### src/rtl/sqrt_seq_ctrl_if.sv
// rtl/sqrt_seq_ctrl_if.sv - handshake, result and shared-adder signals of sqrt_seq_ctrl
// Optional rem_o member is present only when SQRT_SEQ_REMAINDER_EN is defined.
interface sqrt_seq_ctrl_if #(
  parameter int WIDTH = 16
);
  localparam int ITER = WIDTH / 2;

  logic             in_valid_i;
  logic             in_ready_o;
  logic [WIDTH-1:0] radicand_i;
  logic             out_valid_o;
  logic             out_ready_i;
  logic [ITER-1:0]  root_o;
`ifdef SQRT_SEQ_REMAINDER_EN
  logic [ITER:0]    rem_o;
`endif
  logic [WIDTH-1:0] add_a_o;
  logic [WIDTH-1:0] add_b_o;
  logic             add_ci_o;
  logic [WIDTH-1:0] add_s_i;
  logic             add_co_i;

  modport slave (
`ifdef SQRT_SEQ_REMAINDER_EN
    output rem_o,
`endif
    input  in_valid_i, radicand_i, out_ready_i, add_s_i, add_co_i,
    output in_ready_o, out_valid_o, root_o, add_a_o, add_b_o, add_ci_o
  );

  modport master (
`ifdef SQRT_SEQ_REMAINDER_EN
    input  rem_o,
`endif
    output in_valid_i, radicand_i, out_ready_i, add_s_i, add_co_i,
    input  in_ready_o, out_valid_o, root_o, add_a_o, add_b_o, add_ci_o
  );
endinterface

### src/rtl/sqrt_seq_ctrl.sv
// rtl/sqrt_seq_ctrl.sv - iterative integer square root sharing one external WIDTH-bit adder
// Define SQRT_SEQ_REMAINDER_EN to expose the final remainder on rem_o.
module sqrt_seq_ctrl #(
  parameter int WIDTH = 16
) (
  input  logic            clk_i,
  input  logic            rst_ni,
  sqrt_seq_ctrl_if.slave  bus
);
  localparam int ITER = WIDTH / 2;
  localparam int CW   = (ITER > 1) ? $clog2(ITER) : 1;

  typedef enum logic [1:0] {IDLE, CALC, DONE} state_t;

  state_t           state_q, state_d;
  logic [WIDTH-1:0] rem_q;
  logic [WIDTH-1:0] rad_q;
  logic [ITER-1:0]  root_q;
  logic [CW-1:0]    cnt_q;

  logic [WIDTH-1:0] rem_sh;
  logic [WIDTH-1:0] root_ext;
  logic [WIDTH-1:0] trial;
  logic             last_iter;

  always_comb begin
    root_ext  = WIDTH'(root_q);
    rem_sh    = {rem_q[WIDTH-3:0], rad_q[WIDTH-1:WIDTH-2]};
    trial     = {root_ext[WIDTH-3:0], 2'b01};
    last_iter = (cnt_q == CW'(ITER - 1));
  end

  // Adder operands stay at zero outside CALC so the shared adder does not toggle.
  always_comb begin
    state_d         = state_q;
    bus.in_ready_o  = 1'b0;
    bus.out_valid_o = 1'b0;
    bus.add_a_o     = '0;
    bus.add_b_o     = '0;
    bus.add_ci_o    = 1'b0;
    case (state_q)
      IDLE: begin
        bus.in_ready_o = 1'b1;
        if (bus.in_valid_i) state_d = CALC;
      end
      CALC: begin
        bus.add_a_o  = rem_sh;
        bus.add_b_o  = ~trial;
        bus.add_ci_o = 1'b1;
        if (last_iter) state_d = DONE;
      end
      DONE: begin
        bus.out_valid_o = 1'b1;
        if (bus.out_ready_i) state_d = IDLE;
      end
      default: state_d = IDLE;
    endcase
  end

  always_ff @(posedge clk_i or negedge rst_ni) begin
    if (!rst_ni) begin
      state_q <= IDLE;
      rem_q   <= '0;
      rad_q   <= '0;
      root_q  <= '0;
      cnt_q   <= '0;
    end else begin
      state_q <= state_d;
      case (state_q)
        IDLE: begin
          if (bus.in_valid_i) begin
            rad_q  <= bus.radicand_i;
            rem_q  <= '0;
            root_q <= '0;
            cnt_q  <= '0;
          end
        end
        CALC: begin
          // Carry-out of rem_sh + ~trial + 1 is set exactly when rem_sh >= trial.
          if (bus.add_co_i) begin
            rem_q  <= bus.add_s_i;
            root_q <= {root_q[ITER-2:0], 1'b1};
          end else begin
            rem_q  <= rem_sh;
            root_q <= {root_q[ITER-2:0], 1'b0};
          end
          rad_q <= rad_q << 2;
          cnt_q <= cnt_q + 1'b1;
        end
        default: ;
      endcase
    end
  end

  assign bus.root_o = root_q;
`ifdef SQRT_SEQ_REMAINDER_EN
  assign bus.rem_o  = rem_q[ITER:0];
`endif

endmodule

### src/flat_wrapper.sv
// flat-port wrapper written by rule: the top's interface ports become plain ports
module sqrt_seq_ctrl_flat 
#(
  parameter int WIDTH = 16
)
  (clk_i, rst_ni, bus_in_valid_i, bus_radicand_i, bus_out_ready_i, bus_add_s_i, bus_add_co_i, bus_in_ready_o, bus_out_valid_o, bus_root_o, bus_add_a_o, bus_add_b_o, bus_add_ci_o);
  sqrt_seq_ctrl_if #(.WIDTH(WIDTH)) bus_i ();
  input  logic clk_i;
  input  logic rst_ni;
  input wire logic [$bits(bus_i.in_valid_i)-1:0] bus_in_valid_i;
  input wire logic [$bits(bus_i.radicand_i)-1:0] bus_radicand_i;
  input wire logic [$bits(bus_i.out_ready_i)-1:0] bus_out_ready_i;
  input wire logic [$bits(bus_i.add_s_i)-1:0] bus_add_s_i;
  input wire logic [$bits(bus_i.add_co_i)-1:0] bus_add_co_i;
  output wire logic [$bits(bus_i.in_ready_o)-1:0] bus_in_ready_o;
  output wire logic [$bits(bus_i.out_valid_o)-1:0] bus_out_valid_o;
  output wire logic [$bits(bus_i.root_o)-1:0] bus_root_o;
  output wire logic [$bits(bus_i.add_a_o)-1:0] bus_add_a_o;
  output wire logic [$bits(bus_i.add_b_o)-1:0] bus_add_b_o;
  output wire logic [$bits(bus_i.add_ci_o)-1:0] bus_add_ci_o;
  assign bus_i.in_valid_i = bus_in_valid_i;
  assign bus_i.radicand_i = bus_radicand_i;
  assign bus_i.out_ready_i = bus_out_ready_i;
  assign bus_i.add_s_i = bus_add_s_i;
  assign bus_i.add_co_i = bus_add_co_i;
  assign bus_in_ready_o = bus_i.in_ready_o;
  assign bus_out_valid_o = bus_i.out_valid_o;
  assign bus_root_o = bus_i.root_o;
  assign bus_add_a_o = bus_i.add_a_o;
  assign bus_add_b_o = bus_i.add_b_o;
  assign bus_add_ci_o = bus_i.add_ci_o;
  sqrt_seq_ctrl #(.WIDTH(WIDTH)) u_core (.clk_i(clk_i), .rst_ni(rst_ni), .bus(bus_i));
endmodule
### config.mk
export PLATFORM = asap7
export DESIGN_NAME = sqrt_seq_ctrl_flat
export DESIGN_NICKNAME = d
export VERILOG_FILES = /design/src/rtl/sqrt_seq_ctrl_if.sv /design/src/rtl/sqrt_seq_ctrl.sv /design/src/flat_wrapper.sv
export SDC_FILE = /design/constraint.sdc
export NUM_CORES = 1
export LEC_CHECK = 0
export BUFFER_PORTS_ARGS = -buffer_cell BUFx4_ASAP7_75t_R
export CAP_MARGIN = 20
export CORE_MARGIN = 1
export CORE_UTILIZATION = 55
export CORNER = WC
export DETAILED_ROUTE_END_ITERATION = 10
export PLACE_DENSITY_LB_ADDON = 0.25
export REMOVE_ABC_BUFFERS = 1
export SLEW_MARGIN = 30
export SYNTH_ARGS = -nofsm -noshare
export SYNTH_HDL_FRONTEND = slang
export SYNTH_SLANG_ARGS = --single-unit
### constraint.sdc
# times in ps, capacitances in fF
create_clock -name clk_i -period 1020 [get_ports clk_i]
set_input_delay 153 -clock clk_i [delete_from_list [all_inputs] [get_ports clk_i]]
set_output_delay 153 -clock clk_i [all_outputs]
set_load 0.5 [all_outputs]
==> out/metrics.cfg, run 1 <==
[timing]
clock.fmax_mhz=1450
slew_viol_final=0
finalSetupTns_ps=0
grt_setup_unrepaired=no
fin_crit_sh=0.676
fin_skew_ps=8.42
final_hold_viol_count=0
period_needed_ps=689
setup_viol=0
worstMarginPinSlew_ps=165
max_slew_margin=0.485

[clocking]
postCtsSetupRepairBufs=0
cts_hold_buf=0
insertion_delay_ps=81
cts_resized=0
clk_pin_slew_ps=59
cts_buffers=5
clock-root-buffer=BUFx2
cts.sinks=43
clock_path_buffers=2
htreeDepth=2
cts_tree=built

[floorplan]
fp-row-count=29
boundaryPins=80
die-width_um=10.1
core_area_sq_um=62.6
initial_core_util=0.572
dieHeight_um=10.1
die_area_sq_um=101

[global_route]
grt_remaining_overflow=0
grt_pass1_vias=2469
grt_pass1_wl_um=1090
grt_max_degree=44
grt.total_usage=0.0822

[route]
vias=2624
drt_pass1_iterations=3
routed_wirelength_um=658
drtAntennaViolNets=0
drc_errors=0
drt_iter0_drc=111
wl_per_cell_um=1.60
viasPerCell=6.40

[synth]
ys_seq_area_frac=0.455
synth_cells=253
ys_ff_latch=43
ys_top_cells_by_area=DFFASRHQNx1 (46%), OAI22x1 (5.7%), OA21x2 (5.4%)
yosys.area.top_type_share=0.455
synth_cell_types=28
syn_avg_cell_area_sq_um=0.141
synth_warnings=1
syn_area_sq_um=35.8
synth_top_area_cell=DFFASRHQNx1

[run_status]
status=complete, no violations

[worst_setup_path]
crit_end=bus_add_b_o[15]
r2r_start=u_core.state_q[0]
cp.arrival_ps=536
crit_type=reg -> out
crit_fanout=24
ff2ff_path_depth=7
setup.worst_path.start=u_core.state_q[0]
cp.required_ps=867
startpoint_type=register
r2r_slack_ps=522
r2r_end=u_core.rad_q[15]
end_kind=output pin

[place]
place_area_sq_um=44.4
port_buffers=76
gp_congestion=0.523
dpl.hpwl_um=457
numPlacedInstances=398

[layout]
drive_gt1_frac=0.378
fin_area_sq_um=45.7
final_cells=410
layout_common_cells=BUFx4 (76), DFFASRHQNx1 (43), TIEHIx1 (43)
num-fill-cells=336
final_common_cell=BUFx4
nNetsFinal=388
diodes=0
area_growth_pct=27.7

[run]
drv_cap=0

[power]
vdd_ir_drop_max_mv=1.32
power_density_nw_per_um2=5260
p_leak_nw=477

[min_path]
hold_path.class=reg -> reg

[cells in the mapped netlist]
| cell type | count |
|---|---|
| TIELOx1 | 1 |
| AO21x1 | 4 |
| NOR2x1 | 18 |
| OA211x2 | 14 |
| DFFASRHQNx1 | 43 |
| INVx1 | 27 |
| AND2x2 | 3 |
| OR3x1 | 16 |
| BUFx12f | 1 |
| OA21x2 | 19 |
| INVx2 | 1 |
| NAND2x1 | 15 |
| AO22x1 | 1 |
| TIEHIx1 | 1 |
| AOI22x1 | 1 |
| BUFx2 | 26 |
| NAND2x2 | 1 |
| OAI21x1 | 1 |
| OAI22x1 | 14 |
| AOI21x1 | 14 |
| BUFx3 | 3 |
| AO32x1 | 8 |
| INVx6 | 1 |
| BUFx6f | 3 |
| INVx3 | 1 |
| OR4x1 | 1 |
| AND3x1 | 12 |
| BUFx4f | 3 |
[stage by stage]
step                utilization  hold WS, ps  setup WS, ps  total power, mW
floorplan                     -         79.9           395            0.166
global placement          0.705         82.8           283            0.213
detailed placement        0.709         83.7           368            0.216
CTS                       0.721         82.2           266            0.237
global route              0.731         85.0           307            0.250
finish                    0.731         80.8           331            0.241
[how the worst min path moves through the flow]
stage | startpoint | endpoint | slack [ps] | cells after the start
global route | u_core.rad_q[9] | u_core.rad_q[9] | 85 | 1
global placement | u_core.rad_q[10] | u_core.rad_q[10] | 83 | 1
floorplan | u_core.rad_q[10] | u_core.rad_q[10] | 80 | 1
detailed placement | u_core.rad_q[13] | u_core.rad_q[13] | 84 | 1
CTS | u_core.rad_q[13] | u_core.rad_q[13] | 82 | 1
finish | u_core.rad_q[13] | u_core.rad_q[13] | 81 | 1
[worst max-delay path, cell delays in order (launching register included)]
cell	delay, ps
DFFASRHQNx1	137
BUFx4f	55
INVx3	43
NAND2x2	37
BUFx6f	47
INVx2	61
BUFx4	65
[final cells by class]
cell class	count	area (sq um)	share of cell area
Sequential cell	43	16.3	0.357
Timing Repair Buffer	85	8.82	0.193
Tap cell	58	1.69	0.0370
Clock buffer	8	0.787	0.0172
Tie cell	44	1.92	0.0421
Inverter	30	1.43	0.0312
Multi-Input combinational cell	142	14.8	0.323
[per-layer routing]
layer	wire (um)	vias to the layer above	GRT usage	part of all wire
M1	-	994	-	-
M2	228	1404	0.185	0.35
M3	320	180	0.154	0.49
M4	77	46	0.0320	0.12
M5	31	0	0.0334	0.047
M6	0	0	0	0
M7	0	-	0	0
[cell families after synthesis]
logic type | share of synthesized area
AOI/OAI and AO/OA | 0.249
buffers and inverters | 0.130
DFF | 0.455
other | 0.00244
and+or+nand+nor | 0.163
[sequential cells by signal (all words and copies together), names as in the netlist]
register	cells
u_core.cnt_q	3
u_core.state_q	2
u_core.bus.root_o	8
u_core.rad_q	16
u_core.rem_q	14
[where the power goes]
group	internal (mW)	switching, mW	leakage (nW)
combinational	0.0760	0.0607	368
sequential	0.0649	0.0168	96.9
clock	0.00981	0.0120	12.3
Note: power is estimated with default switching activity, not from simulation.
==> run 2: changes to the inputs <==
CORE_UTILIZATION = 48   (was 55)
clock period = 562 ps   (was 1020 ps; I/O delays follow)
==> run 2 against run 1 <==
Compared with the run above:
- sequential power grew 81%
- largest cell class unchanged
- largest power group unchanged
- via count about the same
- sequential cell count unchanged
- core utilization is 10 points lower
- first-iteration DRC count fell by 21%
- highest routed layer unchanged
==> out/metrics.cfg, run 2 (synthesis gave the netlist of run 1 again) <==
[run_status]
status=complete, no violations

[clocking]
clock_path_buffers=2  ; unchanged
cts.sinks=43  ; unchanged
cts_hold_buf=0  ; unchanged
cts_buffers=5  ; unchanged
cts_tree=built
insertion_delay_ps=80  ; about the same
cts_resized=0  ; unchanged
clock-root-buffer=BUFx2
htreeDepth=2  ; unchanged
clk_pin_slew_ps=56  ; -3 ps

[place]
numPlacedInstances=402  ; +1.0%
gp_congestion=0.510  ; -2.5%
place_area_sq_um=44.4  ; about the same
pre_cts_slack_ps=112  ; -256 ps
port_buffers=76  ; unchanged
dpl.hpwl_um=487  ; +6.7%

[floorplan]
dieHeight_um=10.6  ; +5.6%
fp-row-count=31  ; +6.9%
die_area_sq_um=113  ; +12%
die-width_um=10.6  ; +5.6%
boundaryPins=80  ; unchanged
initial_core_util=0.498  ; -0.0739
core_area_sq_um=71.9  ; +15%

[worst_setup_path]
path_buf_inv=3  ; -2
cp.required_ps=478  ; -389 ps
slowest_stage=DFFASRHQNx1
r2r_start=u_core.state_q[1]
crit_type=reg -> out
crit_path_max_incr_delay_ps=108  ; -29 ps
r2r_slack_ps=109  ; -413 ps
path_cells=INVx3, NAND2x2, BUFx5, NOR2x1, BUFx4
critical_path.top_delay_family=buffers and inverters
cp.arrival_ps=460  ; -77 ps
end_kind=output pin
startpoint_type=register
ff2ff_path_depth=4  ; -3
r2r_end=u_core.rad_q[12]
crit_fanout=21  ; -13%

[route]
drt_iter0_drc=88  ; -21%
routed_wirelength_um=684  ; +4.0%
drtAntennaViolNets=0  ; unchanged
drc_errors=0  ; unchanged
vias=2622  ; -0.076%
wl_per_cell_um=1.67  ; +4.0%
viasPerCell=6.40  ; about the same
drt_pass1_iterations=2  ; -1

[timing]
clock.fmax_mhz=1840
grt_setup_unrepaired=yes
slew_viol_final=0  ; unchanged
setup_viol=0  ; unchanged
period_needed_ps=544
fin_crit_sh=0.968
max_slew_margin=0.502  ; +0.0172
final_hold_viol_count=0  ; unchanged
fin_skew_ps=8.61  ; +0.189 ps
fin_ws_ps=18.1  ; -312 ps
worstMarginPinSlew_ps=159  ; -5.51 ps

[layout]
area_growth_pct=26.2
nNetsFinal=384  ; -1.0%
multi_input_area_sq_um=14.8  ; unchanged
top_register=u_core.rad_q
final_cells=410  ; unchanged
layout_common_cells=BUFx4 (76), DFFASRHQNx1 (43), TIEHIx1 (43)
num-fill-cells=400  ; +19%
fin_area_sq_um=45.2  ; -1.2%
largest_reg_flops=16  ; unchanged
drive_gt1_frac=0.371  ; -0.00715
diodes=0  ; unchanged
seq_area_sq_um=16.3  ; unchanged
final_common_cell=BUFx4

[global_route]
grt_pass1_wl_um=1130  ; +3.7%
grt_remaining_overflow=0  ; unchanged
grt_max_degree=44  ; unchanged
grt.total_usage=0.0763  ; -0.00587
grt_pass1_vias=2449  ; -0.81%

[min_path]
hold_path.class=in -> async

[power]
power_density_nw_per_um2=9440  ; +79%
p_leak_nw=464  ; -2.7%
p_total_mw=0.426  ; +77%
vdd_ir_drop_max_mv=2.59  ; +95%

[run]
drv_cap=0  ; unchanged

-- run 2: changes by cell type in the layout (fill, tap and decap cells not counted) --
cell	change
BUFx2	+1
BUFx4f	-1
BUFx5	+1
BUFx6f	-5
-- run 2: what timing repair did --
item | 4_1_cts | 5_1_grt
setup endpoints to repair | 0 | 20
setup buffers | 0 | 0
hold endpoints to repair | 0 | 0
-- run 2: cell type report --
type / instances / share of cell area
clock buffer: 8 / 0.0174
inverter: 30 / 0.0316
multi-input combinational: 142 / 0.327
sequential: 43 / 0.361
tap: 62 / 0.0400
tie: 44 / 0.0426
timing repair buffer: 81 / 0.181
-- run 2: metal layers --
layer / up-vias / wire length, um / GRT usage
M3: 158 / 335 / 0.150
M6: 0 / 0 / 0
M7: - / 0 / 0
M2: 1439 / 241 / 0.165
M4: 39 / 78 / 0.0357
M1: 986 / - / -
M5: 0 / 28 / 0.0240
-- run 2: worst max-delay path by stage --
stage	startpoint	to	slack (ps)	cells past startpoint
2_1_floorplan	u_core.state_q[0]	u_core.rad_q[10]	-49	5
3_3_place_gp	u_core.state_q[0]	bus_add_a_o[11]	115	5
3_5_place_dp	u_core.state_q[0]	bus_add_a_o[9]	112	5
4_1_cts	u_core.state_q[0]	bus_add_a_o[9]	11	5
5_1_grt	u_core.state_q[0]	bus_add_a_o[9]	-4	5
6_report	u_core.state_q[0]	bus_add_a_o[14]	18	5
-- run 2: worst reg2reg max path: cells and delay by family, from the launching register on --
family | cells | stage delay (ps)
buf+inv | 2 | 184
flops | 1 | 110
compound gates | 2 | 128
-- run 2: power breakdown --
group          leakage (nW)  total [mW]  internal (mW)  switching (mW)
Clock                  12.3      0.0392         0.0178          0.0214
Combinational           355       0.239          0.130           0.109
Sequential             96.9       0.148          0.118          0.0300
-- run 2: metrics by stage --
stage	utilization	hold slack [ps]	setup TNS, ps
after global placement	0.618	82.2	0
after global routing	0.629	23.3	-47.0
after CTS	0.629	24.8	0
after detailed placement	0.618	84.4	0
final	0.629	25.2	0
after floorplan	-	56.1	-735
==> run 3: changes to the inputs <==
CORE_ASPECT_RATIO = 0.6   (was default)
==> run 3 against run 2 <==
Compared with the run above:
- clock-buffer cell count did not move
- sequential power about the same
- combinational power hardly changed
- hold slack improved by 3.1 ps
- critical path depth unchanged
- critical endpoint is now bus_add_a_o[6]
- largest power group unchanged
- highest routed layer unchanged
==> out/metrics.cfg, run 3 (synthesis gave the netlist of run 1 again) <==
[global_route]
grt_pass1_wl_um=1100  ; -2.4%
grt_remaining_overflow=0  ; unchanged
grt_max_degree=44  ; unchanged
grt_pass1_vias=2450  ; +0.041%
grt.total_usage=0.0721  ; -0.00422

[place]
port_buffers=76  ; unchanged
numPlacedInstances=390  ; -3.0%
gp_congestion=0.524  ; +2.9%
dpl.hpwl_um=472  ; -3.2%

[timing]
fin_skew_ps=4.74  ; -3.87 ps
clock.fmax_mhz=1940  ; +5.8%
worstMarginPinSlew_ps=155  ; -4.89 ps
period_needed_ps=514  ; -29.7 ps
max_slew_margin=0.517  ; +0.0153
finalSetupTns_ps=0  ; unchanged
final_hold_viol_count=0  ; unchanged
setup_viol=0  ; unchanged
slew_viol_final=0  ; unchanged
hold_ws_ps=28.4  ; +3.14 ps
grt_setup_unrepaired=no
fin_crit_sh=0.915  ; -0.0528

[run_status]
status=complete, no violations

[worst_setup_path]
r2r_end=u_core.rem_q[5]
crit_fanout=21  ; unchanged
cp.arrival_ps=430  ; -30 ps
crit_type=reg -> out
r2r_start=u_core.state_q[1]
ff2ff_path_depth=4  ; unchanged
startpoint_type=register
cp.required_ps=478  ; about the same
end_kind=output pin
r2r_slack_ps=153  ; +45 ps

[clocking]
clock_path_buffers=2  ; unchanged
cts.sinks=43  ; unchanged
htreeDepth=2  ; unchanged
insertion_delay_ps=80  ; about the same
cts_hold_buf=0  ; unchanged
cts_buffers=5  ; unchanged
clock-root-buffer=BUFx4
cts_tree=built
postCtsSetupRepairBufs=0  ; unchanged
clk_pin_slew_ps=35  ; -20 ps
cts_resized=0  ; unchanged

[layout]
area_growth_pct=25.6
final_common_cell=BUFx4
top_register=u_core.rad_q
final_cells=398  ; -2.9%
largest_reg_flops=16  ; unchanged
layout_common_cells=BUFx4 (81), DFFASRHQNx1 (43), TIEHIx1 (43)
nNetsFinal=386  ; +0.52%
drive_gt1_frac=0.374  ; +0.00360
diodes=0  ; unchanged

[route]
routed_wirelength_um=659  ; -3.7%
vias=2569  ; -2.0%
viasPerCell=6.45  ; +0.93%
drt_iter0_drc=82  ; -6.8%
drt_pass1_iterations=3  ; +1
drtAntennaViolNets=0  ; unchanged
drc_errors=0  ; unchanged
wl_per_cell_um=1.66  ; -0.75%

[floorplan]
dieHeight_um=8.69  ; -18%
boundaryPins=80  ; unchanged
initial_core_util=0.499  ; +0.000910
core_area_sq_um=71.7  ; -0.18%
die-width_um=13.1  ; +24%
die_area_sq_um=114  ; +1.0%
fp-row-count=24  ; -23%

[min_path]
hold_path.class=in -> async

[power]
p_total_mw=0.430  ; +0.79%
power_density_nw_per_um2=9560  ; +1.3%
p_leak_nw=468  ; +0.73%
vdd_ir_drop_max_mv=4.99  ; +93%

[run]
drv_cap=0  ; unchanged

[run 3: worst max path at each step]
stage                      start               end  slack (ps)  cells past startpoint
4_1_cts        u_core.state_q[0]    bus_add_a_o[6]          44                      5
3_5_place_dp   u_core.state_q[0]    bus_add_a_o[6]         140                      5
2_1_floorplan  u_core.state_q[0]  u_core.rad_q[10]         -49                      5
3_3_place_gp   u_core.state_q[0]    bus_add_a_o[6]         142                      5
5_1_grt        u_core.state_q[0]    bus_add_a_o[6]          25                      5
6_report       u_core.state_q[0]    bus_add_a_o[6]          48                      5
[run 3: critical path, cell delays in order (launching register included)]
cell	delay, ps
DFFASRHQNx1	102
INVx3	44
NAND2x2	39
BUFx2	85
NOR2x1	33
BUFx4	45
[run 3: area by class of cell]
| type | instances | area, sq um |
|---|---|---|
| fillers | 410 | 26.8 |
| flip-flops and latches | 43 | 16.3 |
| multi-input cells | 142 | 14.8 |
| repair buffers | 83 | 8.28 |
| tie cells | 44 | 1.92 |
| inverters | 30 | 1.43 |
| well taps | 48 | 1.40 |
| clock buffers | 8 | 0.860 |
[run 3: report_power, final]
group / switching, mW / internal (mW)
Clock: 0.0215 / 0.0211
Combinational: 0.108 / 0.130
Sequential: 0.0306 / 0.118
[run 3: stage by stage]
stage          utilization  cell area, sq um  worst slack (ps)
2_1_floorplan            -              34.4             -49.5
3_3_place_gp         0.615              44.1               142
3_5_place_dp         0.615              44.1               140
4_1_cts              0.627              45.0              43.7
5_1_grt              0.627              45.0              24.8
6_report             0.627              45.0              47.8
[run 3: per-layer routing]
layer	up-vias	track usage	wire, um
M7	-	0	0
M6	0	0	0
M5	0	0.0271	30
M4	38	0.0331	67
M3	153	0.120	281
M2	1388	0.177	279
M1	990	-	-
